$ cat config.mk
export PLATFORM = ihp-sg13g2
export DESIGN_NAME = bypass_select_ctrl
export DESIGN_NICKNAME = d
export VERILOG_FILES = /design/src/rtl/bypass_select_ctrl.sv
export SDC_FILE = /design/constraint.sdc
export NUM_CORES = 1
export LEC_CHECK = 0
export BUFFER_PORTS_ARGS = -buffer_cell sg13g2_buf_2
export CAP_MARGIN = 15
export CORE_MARGIN = 20
export CORE_UTILIZATION = 55
export CTS_BUF_LIST = sg13g2_buf_16
export CTS_CLUSTER_SIZE = 7
export DETAILED_ROUTE_END_ITERATION = 10
export GPL_ROUTABILITY_DRIVEN = 0
export PLACE_DENSITY = 0.76
export REMOVE_ABC_BUFFERS = 1
export SLEW_MARGIN = 40
export SYNTH_ARGS = -nofsm -noshare
export SYNTH_HDL_FRONTEND = slang
export SYNTH_SLANG_ARGS = --single-unit
$ cat constraint.sdc
create_clock -name clk -period 1.62 [get_ports clk]
set_input_delay 0.081 -clock clk [delete_from_list [all_inputs] [get_ports clk]]
set_output_delay 0.081 -clock clk [all_outputs]
set_load 0.05 [all_outputs]
$ cat src/rtl/bypass_select_ctrl.sv
// Bypass select controller: tracks producer tags through EX/MA and emits registered
// per-source-slot bypass selects that line up with the bypass network's data stages.
module bypass_select_ctrl #(
   parameter int INT_LANES = 2,
   parameter int MEM_LANES = 2,
   parameter int SRC_NUM   = 8,
   parameter int PREG_W    = 7,
   parameter int LANE_W    = 1
) (
   input  logic                          clk,
   input  logic                          rst,
   input  logic                          stall,
   input  logic                          clear,
   input  logic [INT_LANES-1:0]          int_dst_valid,
   input  logic [INT_LANES*PREG_W-1:0]   int_dst_preg,
   input  logic [MEM_LANES-1:0]          mem_dst_valid,
   input  logic [MEM_LANES*PREG_W-1:0]   mem_dst_preg,
   input  logic [SRC_NUM-1:0]            src_valid,
   input  logic [SRC_NUM*PREG_W-1:0]     src_preg,
   output logic [SRC_NUM-1:0]            sel_valid,
   output logic [SRC_NUM*2-1:0]          sel_stg,
   output logic [SRC_NUM*LANE_W-1:0]     sel_lane
);

   localparam logic [1:0] STG_INT_EX = 2'd0;
   localparam logic [1:0] STG_INT_WB = 2'd1;
   localparam logic [1:0] STG_MEM_MA = 2'd2;
   localparam logic [1:0] STG_MEM_WB = 2'd3;

   // WB-stage tags are never compared (their data comes from the register file
   // by then), so only the EX/MA tag stage is kept.
   logic [INT_LANES-1:0]        r_int_ex_vld;
   logic [INT_LANES*PREG_W-1:0] r_int_ex_preg;
   logic [MEM_LANES-1:0]        r_mem_ma_vld;
   logic [MEM_LANES*PREG_W-1:0] r_mem_ma_preg;

   logic [SRC_NUM-1:0]          r_sel_valid;
   logic [SRC_NUM*2-1:0]        r_sel_stg;
   logic [SRC_NUM*LANE_W-1:0]   r_sel_lane;

   logic [SRC_NUM-1:0]          w_sel_valid;
   logic [SRC_NUM*2-1:0]        w_sel_stg;
   logic [SRC_NUM*LANE_W-1:0]   w_sel_lane;

   for (genvar j = 0; j < SRC_NUM; j++) begin : g_slot
      logic              w_vld;
      logic [1:0]        w_stg;
      logic [LANE_W-1:0] w_lane;
      logic [PREG_W-1:0] w_src;

      assign w_src = src_preg[j*PREG_W +: PREG_W];

      // Scan from lowest to highest priority, descending lanes, so the last hit
      // written is the newest producer on the lowest lane.
      always_comb begin
         w_vld  = 1'b0;
         w_stg  = STG_INT_EX;
         w_lane = '0;
         if (src_valid[j]) begin
            for (int i = MEM_LANES-1; i >= 0; i--) begin
               if (r_mem_ma_vld[i] && r_mem_ma_preg[i*PREG_W +: PREG_W] == w_src) begin
                  w_vld  = 1'b1;
                  w_stg  = STG_MEM_WB;
                  w_lane = LANE_W'(i);
               end
            end
            for (int i = INT_LANES-1; i >= 0; i--) begin
               if (r_int_ex_vld[i] && r_int_ex_preg[i*PREG_W +: PREG_W] == w_src) begin
                  w_vld  = 1'b1;
                  w_stg  = STG_INT_WB;
                  w_lane = LANE_W'(i);
               end
            end
            for (int i = MEM_LANES-1; i >= 0; i--) begin
               if (mem_dst_valid[i] && mem_dst_preg[i*PREG_W +: PREG_W] == w_src) begin
                  w_vld  = 1'b1;
                  w_stg  = STG_MEM_MA;
                  w_lane = LANE_W'(i);
               end
            end
            for (int i = INT_LANES-1; i >= 0; i--) begin
               if (int_dst_valid[i] && int_dst_preg[i*PREG_W +: PREG_W] == w_src) begin
                  w_vld  = 1'b1;
                  w_stg  = STG_INT_EX;
                  w_lane = LANE_W'(i);
               end
            end
         end
      end

      assign w_sel_valid[j]                   = w_vld;
      assign w_sel_stg[j*2 +: 2]              = w_stg;
      assign w_sel_lane[j*LANE_W +: LANE_W]   = w_lane;
   end

   // Stall freezes tags and selects in lock-step with the network data stages.
   always_ff @(posedge clk) begin
      if (rst || clear) begin
         r_int_ex_vld <= '0;
         r_mem_ma_vld <= '0;
         r_sel_valid  <= '0;
         r_sel_stg    <= '0;
         r_sel_lane   <= '0;
      end else if (!stall) begin
         r_int_ex_vld  <= int_dst_valid;
         r_int_ex_preg <= int_dst_preg;
         r_mem_ma_vld  <= mem_dst_valid;
         r_mem_ma_preg <= mem_dst_preg;
         r_sel_valid   <= w_sel_valid;
         r_sel_stg     <= w_sel_stg;
         r_sel_lane    <= w_sel_lane;
      end
   end

   assign sel_valid = r_sel_valid;
   assign sel_stg   = r_sel_stg;
   assign sel_lane  = r_sel_lane;

endmodule

# Yosys cells after proc, flatten, opt, wreduce, memory -nomap -nowiden
# Index checks and enable logic that the tools add are counted.
[word_totals]
reg_bits = 64
word_cells = 347
inputBits = 100
output_inout_bits = 32
[classes]
muxes = 208
bitwise = 2
n_eq_ne = 64
n_reduce_logical = 66
[ops]
columns = ["cell", "count"]
rows = [
  ["7-bit == test", 64],
  ["2-bit 2-to-1 mux", 72],
  ["1-bit 2-to-1 mux", 136],
  ["1-bit logical AND", 64],
  ["1-bit NOT", 2],
  ["2-bit AND reduction", 1],
  ["1-bit logical OR", 1],
]

# Logic depth before layout (Yosys ltp)
# Gate-level depths: netlist of the first run.
[depth]
depth_word = 11
depth_mapped = 8
mapped_depth_nobuf = 6

# Worst setup path after synthesis of the first run
# No wires, ideal clock.
[synth_path]
kind = "register to register"
startpoint = "register r_mem_ma_preg[5]"
endpoint = "register r_sel_lane[0] (netlist: sel_lane[0])"
setup_time_ns = 0.119
stages_incl_launch_ff = 8
arrival_ns = 1.020
t_required_ns = 1.501
slack_ns = 0.481
path_buffers = 1
synth_period_minus_slack_ns = 1.139
path_cell_list = "dfrbpq_1 -> buf_16 -> xor2_1 -> nor4_2 -> nand4_1 -> a221oi_1 -> nor3_1 -> a21o_1"
[synth_between]
elab_chain_len = 10
[synth_rtl]
columns = ["element", "line", "text"]
rows = [
  ["start, declared", "35", "logic [MEM_LANES*PREG_W-1:0] r_mem_ma_preg;"],
  ["start signal, assigned", "108", "r_mem_ma_preg <= mem_dst_preg;"],
  ["7-bit == test", "61", "if (r_mem_ma_vld[i] && r_mem_ma_preg[i*PREG_W +: PREG_W] == w_src) begin"],
  ["1-bit logical AND", "61", ""],
  ["1-bit 2-to-1 mux", "61", ""],
  ["1-bit 2-to-1 mux (2 in series)", "68", "if (r_int_ex_vld[i] && r_int_ex_preg[i*PREG_W +: PREG_W] == w_src) begin"],
  ["1-bit 2-to-1 mux (2 in series)", "75", "if (mem_dst_valid[i] && mem_dst_preg[i*PREG_W +: PREG_W] == w_src) begin"],
  ["1-bit 2-to-1 mux (2 in series)", "82", "if (int_dst_valid[i] && int_dst_preg[i*PREG_W +: PREG_W] == w_src) begin"],
  ["1-bit 2-to-1 mux", "59", "if (src_valid[j]) begin"],
  ["end signal, assigned", "111", "r_sel_lane <= w_sel_lane;"],
  ["end, declared", "39", "logic [SRC_NUM*LANE_W-1:0] r_sel_lane;"],
]
# Every way passes these cells.
# A chain may end at the register's enable or synchronous reset.

# Final worst setup path of the first run
[layout_path]
startpoint = "register r_mem_ma_preg[11]"
endpoint = "register r_sel_lane[4] (netlist: sel_lane[4])"
[layout_between]
elab_chain_len = 11
[layout_rtl]
columns = ["element", "line"]
rows = [
  ["7-bit == test", "61"],
  ["1-bit logical AND", "61"],
  ["1-bit 2-to-1 mux (2 in series)", "61"],
  ["1-bit 2-to-1 mux (2 in series)", "68"],
  ["1-bit 2-to-1 mux (2 in series)", "75"],
  ["1-bit 2-to-1 mux (2 in series)", "82"],
  ["1-bit 2-to-1 mux", "59"],
]
# Every way passes these cells.

==> results.ini, run 1 <==
[cts]
htree_levels = 4
cts_tree = built
cts.sinks = 64
cts_resized = 0
cts_hold_buf = 0
cts-buffers-inserted = 17
postCtsSetupRepairBufs = 0
insertion_delay_ns = 0.22
clock_tree.root_cell = buf_16
clk_pin_slew_ns = 0.02
clockBufferDepth = 2

[power]
power.share.sequential = 0.394
p_sw_frac = 0.284
power_density_nw_per_um2 = 375
power_frac_clock = 0.326
vdd_drop_max_v = 0.0100
power_mw = 6.54
p_sw_mw = 1.86
internal-power_mw = 4.68
p_leak_nw = 794
power_frac_comb = 0.280

[finish]
nNetsFinal = 1371
num-fill-cells = 1538
drive_above_1_share = 0.147
mostFrequentLayoutCells = xnor2_1, buf_2, nand4_1
area_growth_syn_to_layout_pct = 6.83
mostFrequentLayoutCell = xnor2_1
antenna_cells = 0

[route]
drt_iter0_drc = 757
wl_per_cell_um = 35.6
drt_wl_total_um = 45200
ant_nets = 0
drcViolationCount = 0
drt-metal2-wl_um = 19900
dr.pass1.iters = 4
via_count = 8342
dr_wl_metal3_um = 20500
vias_per_cell = 6.57
wl_metal4_um = 4400

[sta]
finalCriticalPeriod_ns = 1.46
fmax_mhz = 686
finalHoldViolations = 0
worstMarginPinSlew_ns = 0.381
skew_ns = 0.00417
maxSlewViolCount = 0
setup_tns_ns = 0
setup_viol = 0
finalCritPeriodShare = 0.899
rsz0062_at_grt = no
drv_fanout = 1
relSlewSlack = 0.848

[critical_path]
critPathMaxStageDelay_ns = 0.28
path_class = register to register
critPathSlowestCell = dfrbpq_1
path_max_fanout = 5
critPathLaunchType = register
cp.arrival_ns = 1.56
crit_buf_inv = 1
cp_cell_sequence = buf_1 -> xnor2_1 -> nand4_1 -> nor2_1 -> a221oi_1 -> nor3_1 -> a21o_1
worstPathRequired_ns = 1.72
end_kind = register
path_delay_family = simple AND/OR/NAND/NOR gates

[synth]
syn_area_per_cell_um2 = 14.8
synth_flop_cell = dfrbpq_1
yosys_warnings = 1
ys_types = 32
synth_seq_cells = 64
netlist_area_um2 = 16300
seq_area_frac_synth = 0.192
synthCells = 1103

[global_routing]
grt_pass1_vias = 8175
antenna_found_initial = 0
grt_max_degree = 17
grt_pass1_wl_um = 65500
overflow = 0
grt_usage = 0.133

[floorplanning]
die_w_um = 212
nWellTaps = 0
core_um2 = 28600
initial_core_util = 0.571
fp.dieH_um = 212
placementRows = 44
die_area_um2 = 45100
ios = 132

[outcome]
status = finished, violations left
violations = max-fanout violations

[worst_hold_path]
hold_path_class = input pin to register

[placed_design]
portBuffers = 131
hpwlAfterDp_um = 34200

[run]
cap_violations = 0

==> flip-flops by register name, indices dropped and copies added, names as in the netlist <==
register / count
sel_stg: 16
r_int_ex_preg: 14
r_mem_ma_preg: 14
sel_lane: 8
sel_valid: 8
r_int_ex_vld: 2
r_mem_ma_vld: 2
==> worst register-to-register path, delay by kind of cell, from the launching register on <==
| family | cells | stage delay [ns] |
|---|---|---|
| AO/OA/AOI/OAI | 2 | 0.23 |
| AND/OR/NAND/NOR | 3 | 0.46 |
| XOR/XNOR | 1 | 0.14 |
| buffers and inverters | 1 | 0.22 |
| flip-flops | 1 | 0.28 |
==> stage by stage <==
stage | cell area, um^2 | std cells | hold slack [ns] | setup WS [ns] | util
after floorplan | 14800 | 1037 | 0.186 | -0.355 | -
after global placement | 16700 | 1252 | 0.272 | 0.263 | 0.583
after detailed placement | 16700 | 1252 | 0.276 | 0.240 | 0.583
after CTS | 17400 | 1269 | 0.0394 | 0.215 | 0.610
after global routing | 17400 | 1269 | 0.0448 | 0.0861 | 0.610
final | 17400 | 1269 | 0.0544 | 0.163 | 0.610
==> worst paths after layout <==
check	from	to	slack, ns	depth (start not counted)
max reg2reg	r_mem_ma_preg[11]$_DFFE_PP_	sel_lane[4]$_SDFFE_PP0N_	0.16	7
max	r_mem_ma_preg[11]$_DFFE_PP_	sel_lane[4]$_SDFFE_PP0N_	0.16	7
min	src_valid[0]	sel_valid[0]$_SDFFE_PP0N_	0.05	3
min reg2reg	sel_valid[4]$_SDFFE_PP0N_	sel_valid[4]$_SDFFE_PP0N_	0.28	2
==> Yosys cell counts, types with 8 or more instances <==
cell,number,area [um^2]
nand2_1,54,392
buf_1,9,65.3
buf_4,63,914
a221oi_1,10,145
nor4_2,12,261
nor2_1,89,646
a21o_1,11,140
dfrbpq_1,64,3140
inv_1,8,43.5
buf_2,38,345
a21oi_1,12,109
mux2_1,27,490
buf_16,10,454
buf_8,9,212
o21ai_1,30,272
or2_1,22,200
nand3_1,8,72.6
nor4_1,12,131
nand2b_1,12,109
xnor2_1,355,5150
xor2_1,93,1350
nand4_1,117,1270
==> layout make-up <==
class                   count  area (um^2)  share of cell area
tie cells                  64          464              0.0266
clock buffers              17          771              0.0442
inverters                   8         43.5             0.00250
repair buffers            215         1880               0.108
flip-flops and latches     64         3140               0.180
multi-input cells         901        11100               0.639
==> kinds of logic (layout without fill, tap and decap cells) <==
group,after synthesis,after routing,synth area share
AOI/OAI and AO/OA,65,65,0.0421
xor gates and xnor gates,448,448,0.398
buffers and inverters,137,240,0.125
DFF,64,64,0.192
muxes,28,28,0.0312
other,1,64,0.000445
and+or+nand+nor,360,360,0.211
==> power groups by stage <==
| stage | registers (mW) | logic [mW] | clock network, mW |
|---|---|---|---|
| floorplan | 2.54 | 1.04 | 0 |
| global placement | 2.57 | 1.72 | 0 |
| detailed placement | 2.58 | 1.77 | 0 |
| CTS | 2.56 | 1.79 | 2.13 |
| global route | 2.58 | 1.96 | 2.21 |
| finish | 2.58 | 1.83 | 2.13 |
==> metal layers <==
metal,share of wire,global-route usage,vias to the layer above
Metal3,0.45,0.219,527
Metal2,0.44,0.306,3809
Metal5,0.0097,0.00186,-
Metal1,-,-,3970
Metal4,0.097,0.0160,36
(Power assumes the default switching activity.)
==> run 2: changes to the inputs <==
BUFFER_PORTS_ARGS = -buffer_cell sg13g2_buf_4   (was -buffer_cell sg13g2_buf_2)
==> run 2 against run 1 <==
Net effect:
- non-clock buffer count down 5
- largest power group unchanged
- the run still ends with max-fanout violations unresolved
- critical endpoint is now sel_lane[2]$_SDFFE_PP0N_
- die area stayed put
- design area increased by 3.8%
- flip-flop and latch count unchanged
- total power grew 0.83%
- register-to-register slack improved by 0.03 ns
- count of clock-buffer cells in the layout did not move
==> results.ini, run 2 (synthesis gave the netlist of run 1 again) <==
[sta]
drv_fanout = 1  ; unchanged
skew_ns = 0.00900  ; was 0.00417 ns
finalHoldViolations = 0  ; unchanged
finalCritPeriodShare = 0.882  ; was 0.899
rsz0062_at_grt = no  ; unchanged
fmax_mhz = 700  ; was 686 MHz
setup_tns_ns = 0  ; unchanged
relSlewSlack = 0.863  ; was 0.848
worstMarginPinSlew_ns = 0.343  ; was 0.381 ns
maxSlewViolCount = 0  ; unchanged
setup_viol = 0  ; unchanged
finalCriticalPeriod_ns = 1.43  ; was 1.46 ns

[worst_hold_path]
hold_path_class = input pin to register  ; unchanged

[power]
internal-power_mw = 4.73  ; was 4.68 mW
p_sw_frac = 0.282  ; was 0.284
p_sw_mw = 1.86  ; about the same
vdd_drop_max_v = 0.00884  ; was 0.0100 V
p_leak_nw = 774  ; was 794 nW
power.share.sequential = 0.384  ; was 0.394
power_density_nw_per_um2 = 364  ; was 375 nW/um^2
power_frac_clock = 0.324  ; was 0.326
power_frac_comb = 0.292  ; was 0.280

[cts]
cts_tree = built  ; unchanged
htree_levels = 4  ; unchanged
cts_resized = 0  ; unchanged
clockBufferDepth = 2  ; unchanged
clock_tree.root_cell = buf_16  ; unchanged
clk_pin_slew_ns = 0.02  ; about the same
cts-buffers-inserted = 17  ; unchanged
cts.sinks = 64  ; unchanged
insertion_delay_ns = 0.22  ; about the same

[critical_path]
cp.arrival_ns = 1.54  ; was 1.56 ns
cp_cell_sequence = buf_2 -> xnor2_1 -> nand4_1 -> nor2_1 -> nor2_1 -> a221oi_1 -> a21o_1  ; was buf_1 -> xnor2_1 -> nand4_1 -> nor2_1 -> a221oi_1 -> nor3_1 -> a21o_1
critPathSlowestCell = dfrbpq_1  ; unchanged
end_kind = register  ; unchanged
cp_common_cell = nor2_1
critPathLaunchType = register  ; unchanged
critPathMaxStageDelay_ns = 0.35  ; was 0.28 ns
path_class = register to register  ; unchanged
worstPathRequired_ns = 1.73  ; was 1.72 ns
path_max_fanout = 7  ; was 5

[outcome]
status = finished, violations left  ; unchanged
violations = max-fanout violations  ; unchanged

[route]
drt_iter0_drc = 745  ; was 757
vias_per_cell = 6.64  ; was 6.57
via_count = 8387  ; was 8342
ant_nets = 0  ; unchanged
drt_wl_total_um = 45300  ; was 45200 um
drcViolationCount = 0  ; unchanged
wl_per_cell_um = 35.8  ; was 35.6 um
dr.pass1.iters = 5  ; was 4

[global_routing]
grt_usage = 0.134  ; was 0.133
grt_max_degree = 17  ; unchanged
grt_pass1_wl_um = 66000  ; was 65500 um
antenna_found_initial = 0  ; unchanged
grt_pass1_vias = 8288  ; was 8175
overflow = 0  ; unchanged

[finish]
drive_above_1_share = 0.152  ; was 0.147
largest_reg_flops = 16  ; unchanged
antenna_cells = 0  ; unchanged
mostFrequentLayoutCell = xnor2_1  ; unchanged
mostFrequentLayoutCells = xnor2_1, buf_4, nand4_1  ; was xnor2_1, buf_2, nand4_1
nNetsFinal = 1366  ; was 1371
area_growth_syn_to_layout_pct = 10.9  ; was 6.83%
final_core_util = 0.633  ; was 0.610

[floorplanning]
fp.dieH_um = 212  ; unchanged
placementRows = 44  ; unchanged
core_um2 = 28600  ; unchanged
ios = 132  ; unchanged
die_area_um2 = 45100  ; unchanged
nWellTaps = 0  ; unchanged
die_w_um = 212  ; unchanged
initial_core_util = 0.571  ; unchanged

[placed_design]
hpwlAfterDp_um = 34900  ; was 34200 um
portBuffers = 131  ; unchanged

[run]
cap_violations = 0  ; unchanged

-- run 2: changes by cell type in the layout (fill, tap and decap cells not counted), sizes merged --
cell | previous run | this run
buf | 232 | 226
dlygate4sd3 | 0 | 1
-- run 2: layer usage --
metal	track usage	wire (um)
Metal2	0.313	20200
Metal3	0.221	20700
Metal4	0.0148	4200
Metal5	0	209
-- run 2: power by group through the flow --
stage          sequential, mW  combinational (mW)  clock [mW]
6_report                 2.53                1.93        2.13
5_1_grt                  2.53                2.05        2.22
4_1_cts                  2.52                1.88        2.14
3_5_place_dp             2.53                1.87           0
3_3_place_gp             2.52                1.82           0
2_1_floorplan            2.54                1.04           0
-- run 2: worst max-delay path, delay by kind of cell, from the launching register on --
| family | cells | cell delay (ns) |
|---|---|---|
| AND/OR/NAND/NOR | 3 | 0.42 |
| flip-flops | 1 | 0.35 |
| AO/OA/AOI/OAI | 2 | 0.28 |
| buffers and inverters | 1 | 0.18 |
| XOR/XNOR | 1 | 0.10 |
-- run 2: worst paths after layout --
path	depth (start not counted)	from	endpoint	slack, ns
max	7	r_int_ex_preg[7]$_DFFE_PP_	sel_lane[2]$_SDFFE_PP0N_	0.19
min	3	stall	r_mem_ma_vld[0]$_SDFFE_PP0N_	0.06
max reg2reg	7	r_int_ex_preg[7]$_DFFE_PP_	sel_lane[2]$_SDFFE_PP0N_	0.19
min reg2reg	2	sel_stg[15]$_SDFFE_PP0N_	sel_stg[15]$_SDFFE_PP0N_	0.28
-- run 2: repair_timing --
item                                    4_1_cts  5_1_grt
endpoints found under the setup margin        0        0
hold buffers                                  0        1
endpoints found under the hold margin         0        1
setup buffers                                 0        0
-- run 2: per-stage QoR --
step / cells / cell area (um^2) / hold slack (ns) / total power, mW / setup WS [ns]
global placement: 1246 / 17300 / 0.273 / 4.34 / 0.222
global route: 1264 / 18100 / 0.0217 / 6.81 / 0.0893
floorplan: 1037 / 14800 / 0.186 / 3.58 / -0.355
CTS: 1263 / 18100 / 0.0325 / 6.54 / 0.238
finish: 1264 / 18100 / 0.0577 / 6.59 / 0.191
detailed placement: 1246 / 17300 / 0.275 / 4.40 / 0.163
-- run 2: layout make-up --
cell class                      count  area (um^2)
Tie cell                           64          464
Timing Repair Buffer              210         2530
Fill cell                        1481        10500
Sequential cell                    64         3140
Inverter                            8         43.5
Multi-Input combinational cell    901        11100
Clock buffer                       17          771
==> run 3: changes to the inputs <==
ABC_AREA = 1   (was not set)
CORE_UTILIZATION = 30   (was 55)
GPL_ROUTABILITY_DRIVEN = not set   (was 0)
PLACE_DENSITY = not set   (was 0.76)
==> run 3 against run 2 <==
Net effect:
- the flow still finishes with violations (max-fanout violations)
- via count rose by 53%
- final cell count rose by 53%
- combinational power increased by 20%
- synthesized area rose by 34%
- total power increased by 8.1%
- register-to-register slack lost 0.09 ns
- synthesized cell count up 58%
- global-route usage down 3.4 points
- count of clock-buffer cells in the layout unchanged
- sequential share of layout area fell by 3.0 points
==> results.ini, run 3 <==
[outcome]
status = finished, violations left  ; unchanged
violations = max-fanout violations  ; unchanged

[sta]
worstMarginPinSlew_ns = 0.443  ; was 0.343 ns
rsz0062_at_grt = no  ; unchanged
relSlewSlack = 0.823  ; was 0.863
fmax_mhz = 659  ; was 700 MHz
finalCriticalPeriod_ns = 1.52  ; was 1.43 ns
drv_fanout = 1  ; unchanged
finalHoldViolations = 0  ; unchanged
finalCritPeriodShare = 0.937  ; was 0.882
skew_ns = 0.00993  ; was 0.00900 ns
setup_tns_ns = 0  ; unchanged
setup_viol = 0  ; unchanged
maxSlewViolCount = 0  ; unchanged

[synth]
synth_flop_cell = dfrbpq_1  ; unchanged
synth_common_cells = nand2_1, nor2_1, xor2_1, buf_8, nand2_2  ; was xnor2_1, nand4_1, xor2_1, nor2_1, dfrbpq_1
synthCells = 1744  ; was 1103
syn_area_per_cell_um2 = 12.5  ; was 14.8 um^2
synth_seq_cells = 64  ; unchanged
synth_simple_gate_area_frac = 0.389  ; was 0.211
yosys-top-cells-area = nand2_1, dfrbpq_1, buf_8  ; was xnor2_1, dfrbpq_1, xor2_1
netlist_area_um2 = 21800  ; was 16300 um^2
synth_compound_area_frac = 0.0879  ; was 0.0421
seq_area_frac_synth = 0.144  ; was 0.192
synth_top_area_cell = nand2_1  ; was xnor2_1
synth_comb_area_leader = simple AND/OR/NAND/NOR gates  ; was XOR/XNOR gates
yosys_warnings = 1  ; unchanged
synth_top_area_frac = 0.148  ; was 0.316
synth_most_common_cell = nand2_1  ; was xnor2_1
muxShareOfSynthArea = 0  ; was 0.0312
ys_types = 36  ; was 32
synth_xor_area_frac = 0.135  ; was 0.398

[global_routing]
grt_pass1_vias = 11855  ; was 8288
grt_max_degree = 17  ; unchanged
grt_usage = 0.101  ; was 0.134
overflow = 0  ; unchanged
grt_pass1_wl_um = 104000  ; was 66000 um
antenna_found_initial = 0  ; unchanged

[placed_design]
hpwlAfterDp_um = 58800  ; was 34900 um
dp.cells = 1915  ; was 1246
portBuffers = 131  ; unchanged
globalplace.congestion = 0.619

[critical_path]
critPathLaunchType = register  ; unchanged
worstPathRequired_ns = 1.73  ; about the same
critPathSlowestCell = dfrbpq_1  ; unchanged
cp_cell_sequence = inv_8 -> nand2_1 -> nand3_1 -> nor3_1 -> nand2_1 -> nand2_2 -> nand2_2 -> nand2_1 -> nand2_1 -> nand2_2 -> nand2_2 -> nand2_2  ; was buf_2 -> xnor2_1 -> nand4_1 -> nor2_1 -> nor2_1 -> a221oi_1 -> a21o_1
cp_common_cell = nand2_2  ; was nor2_1
cp.arrival_ns = 1.63  ; was 1.54 ns
path_max_fanout = 8  ; was 7
crit_buf_inv = 1  ; unchanged
path_class = register to register  ; unchanged
end_kind = register  ; unchanged
path_delay_family = simple AND/OR/NAND/NOR gates  ; unchanged
r2r_slack_ns = 0.10  ; was 0.19 ns
critPathMaxStageDelay_ns = 0.46  ; was 0.35 ns

[power]
internal-power_mw = 4.68  ; was 4.73 mW
power_frac_clock = 0.312  ; was 0.324
p_sw_mw = 2.44  ; was 1.86 mW
power_frac_comb = 0.324  ; was 0.292
vdd_drop_max_v = 0.0171  ; was 0.00884 V
p_leak_nw = 3190  ; was 774 nW
power_density_nw_per_um2 = 325  ; was 364 nW/um^2
power.share.sequential = 0.363  ; was 0.384
p_sw_frac = 0.343  ; was 0.282

[cts]
clk_pin_slew_ns = 0.03  ; was 0.02 ns
clock_tree.root_cell = buf_16  ; unchanged
htree_levels = 4  ; unchanged
cts_tree = built  ; unchanged
clockBufferDepth = 2  ; unchanged
insertion_delay_ns = 0.23  ; was 0.22 ns
cts_resized = 0  ; unchanged
cts-buffers-inserted = 17  ; unchanged
cts_hold_buf = 0  ; unchanged
postCtsSetupRepairBufs = 0  ; unchanged
cts.sinks = 64  ; unchanged

[floorplanning]
die_area_um2 = 95900  ; was 45100 um^2
placementRows = 70  ; was 44
die_w_um = 310  ; was 212 um
nWellTaps = 0  ; unchanged
core_um2 = 71300  ; was 28600 um^2
ios = 132  ; unchanged
initial_core_util = 0.306  ; was 0.571
fp.dieH_um = 310  ; was 212 um

[finish]
final_core_util = 0.308  ; was 0.633
area_growth_syn_to_layout_pct = 0.507  ; was 10.9%
largest_reg_flops = 16  ; unchanged
num-fill-cells = 4913  ; was 1481
drive_above_1_share = 0.221  ; was 0.152
nNetsFinal = 2034  ; was 1366
mostFrequentLayoutCell = nand2_1  ; was xnor2_1
finalNonFillerCells = 1932  ; was 1264
antenna_cells = 0  ; unchanged
mostFrequentLayoutCells = nand2_1, nor2_1, buf_4  ; was xnor2_1, buf_4, nand4_1

[route]
vias_per_cell = 6.63  ; was 6.64
drt_wl_total_um = 75400  ; was 45300 um
via_count = 12803  ; was 8387
dr.pass1.iters = 5  ; unchanged
ant_nets = 0  ; unchanged
drcViolationCount = 0  ; unchanged
wl_per_cell_um = 39.1  ; was 35.8 um
drt_iter0_drc = 1246  ; was 745

[run]
cap_violations = 0  ; unchanged

[worst_hold_path]
hold_path_class = input pin to register  ; unchanged

-- run 3: layer usage --
layer   up-vias  global-route usage  share of wire  wire (um)
Metal5        -             0.00183          0.011        822
Metal4       91              0.0169           0.12       8810
Metal3     1013               0.168           0.46      34700
Metal2     5823               0.222           0.41      31200
Metal1     5876                   -              -          -
-- run 3: layout make-up --
| class | count | area [um^2] | share of cell area |
|---|---|---|---|
| clock buffers | 17 | 771 | 0.0352 |
| inverters | 136 | 1330 | 0.0607 |
| multi-input cells | 1396 | 13400 | 0.609 |
| flip-flops and latches | 64 | 3140 | 0.143 |
| tie cells | 64 | 464 | 0.0212 |
| repair buffers | 255 | 2880 | 0.131 |
-- run 3: final timing paths --
kind	endpoint	from	depth (start not counted)
worst max-delay path	sel_lane[4]$_SDFFE_PP0N_	r_int_ex_preg[7]$_DFFE_PP_	12
worst min-delay path	r_int_ex_vld[0]$_SDFFE_PP0N_	int_dst_valid[0]	3
worst max register to register	sel_lane[4]$_SDFFE_PP0N_	r_int_ex_preg[7]$_DFFE_PP_	12
worst min register to register	sel_stg[8]$_SDFFE_PP0N_	sel_stg[8]$_SDFFE_PP0N_	2
-- run 3: cell families after synthesis --
kind of cell | count (synthesis)
flops | 64
other cells | 1
buf+inv | 283
compound gates | 192
xor+xnor | 203
simple gates | 1001
-- run 3: power by group through the flow --
stage               clock network, mW  registers, mW  logic, mW
floorplan                           0           2.51       1.21
global placement                    0           2.59       2.19
detailed placement                  0           2.59       2.22
CTS                              2.24           2.57       2.23
global route                     2.31           2.60       2.46
finish                           2.23           2.59       2.31
-- run 3: tightest hold or removal path, delay by kind of cell --
family | cells | cell delay, ns
buffers and inverters | 1 | 0.09
AND/OR/NAND/NOR | 1 | 0.05
AO/OA/AOI/OAI | 1 | 0.05
-- run 3: metrics by stage --
step                      total power, mW  hold slack, ns  setup WS [ns]  instance area [um^2]
final                                7.13          0.0680          0.102                 21900
after global routing                 7.37          0.0264         0.0669                 21900
after CTS                            7.04          0.0205          0.179                 21900
after detailed placement             4.81           0.287          0.191                 21200
after global placement               4.77           0.279          0.215                 21200
after floorplan                      3.71           0.180          0.126                 18300
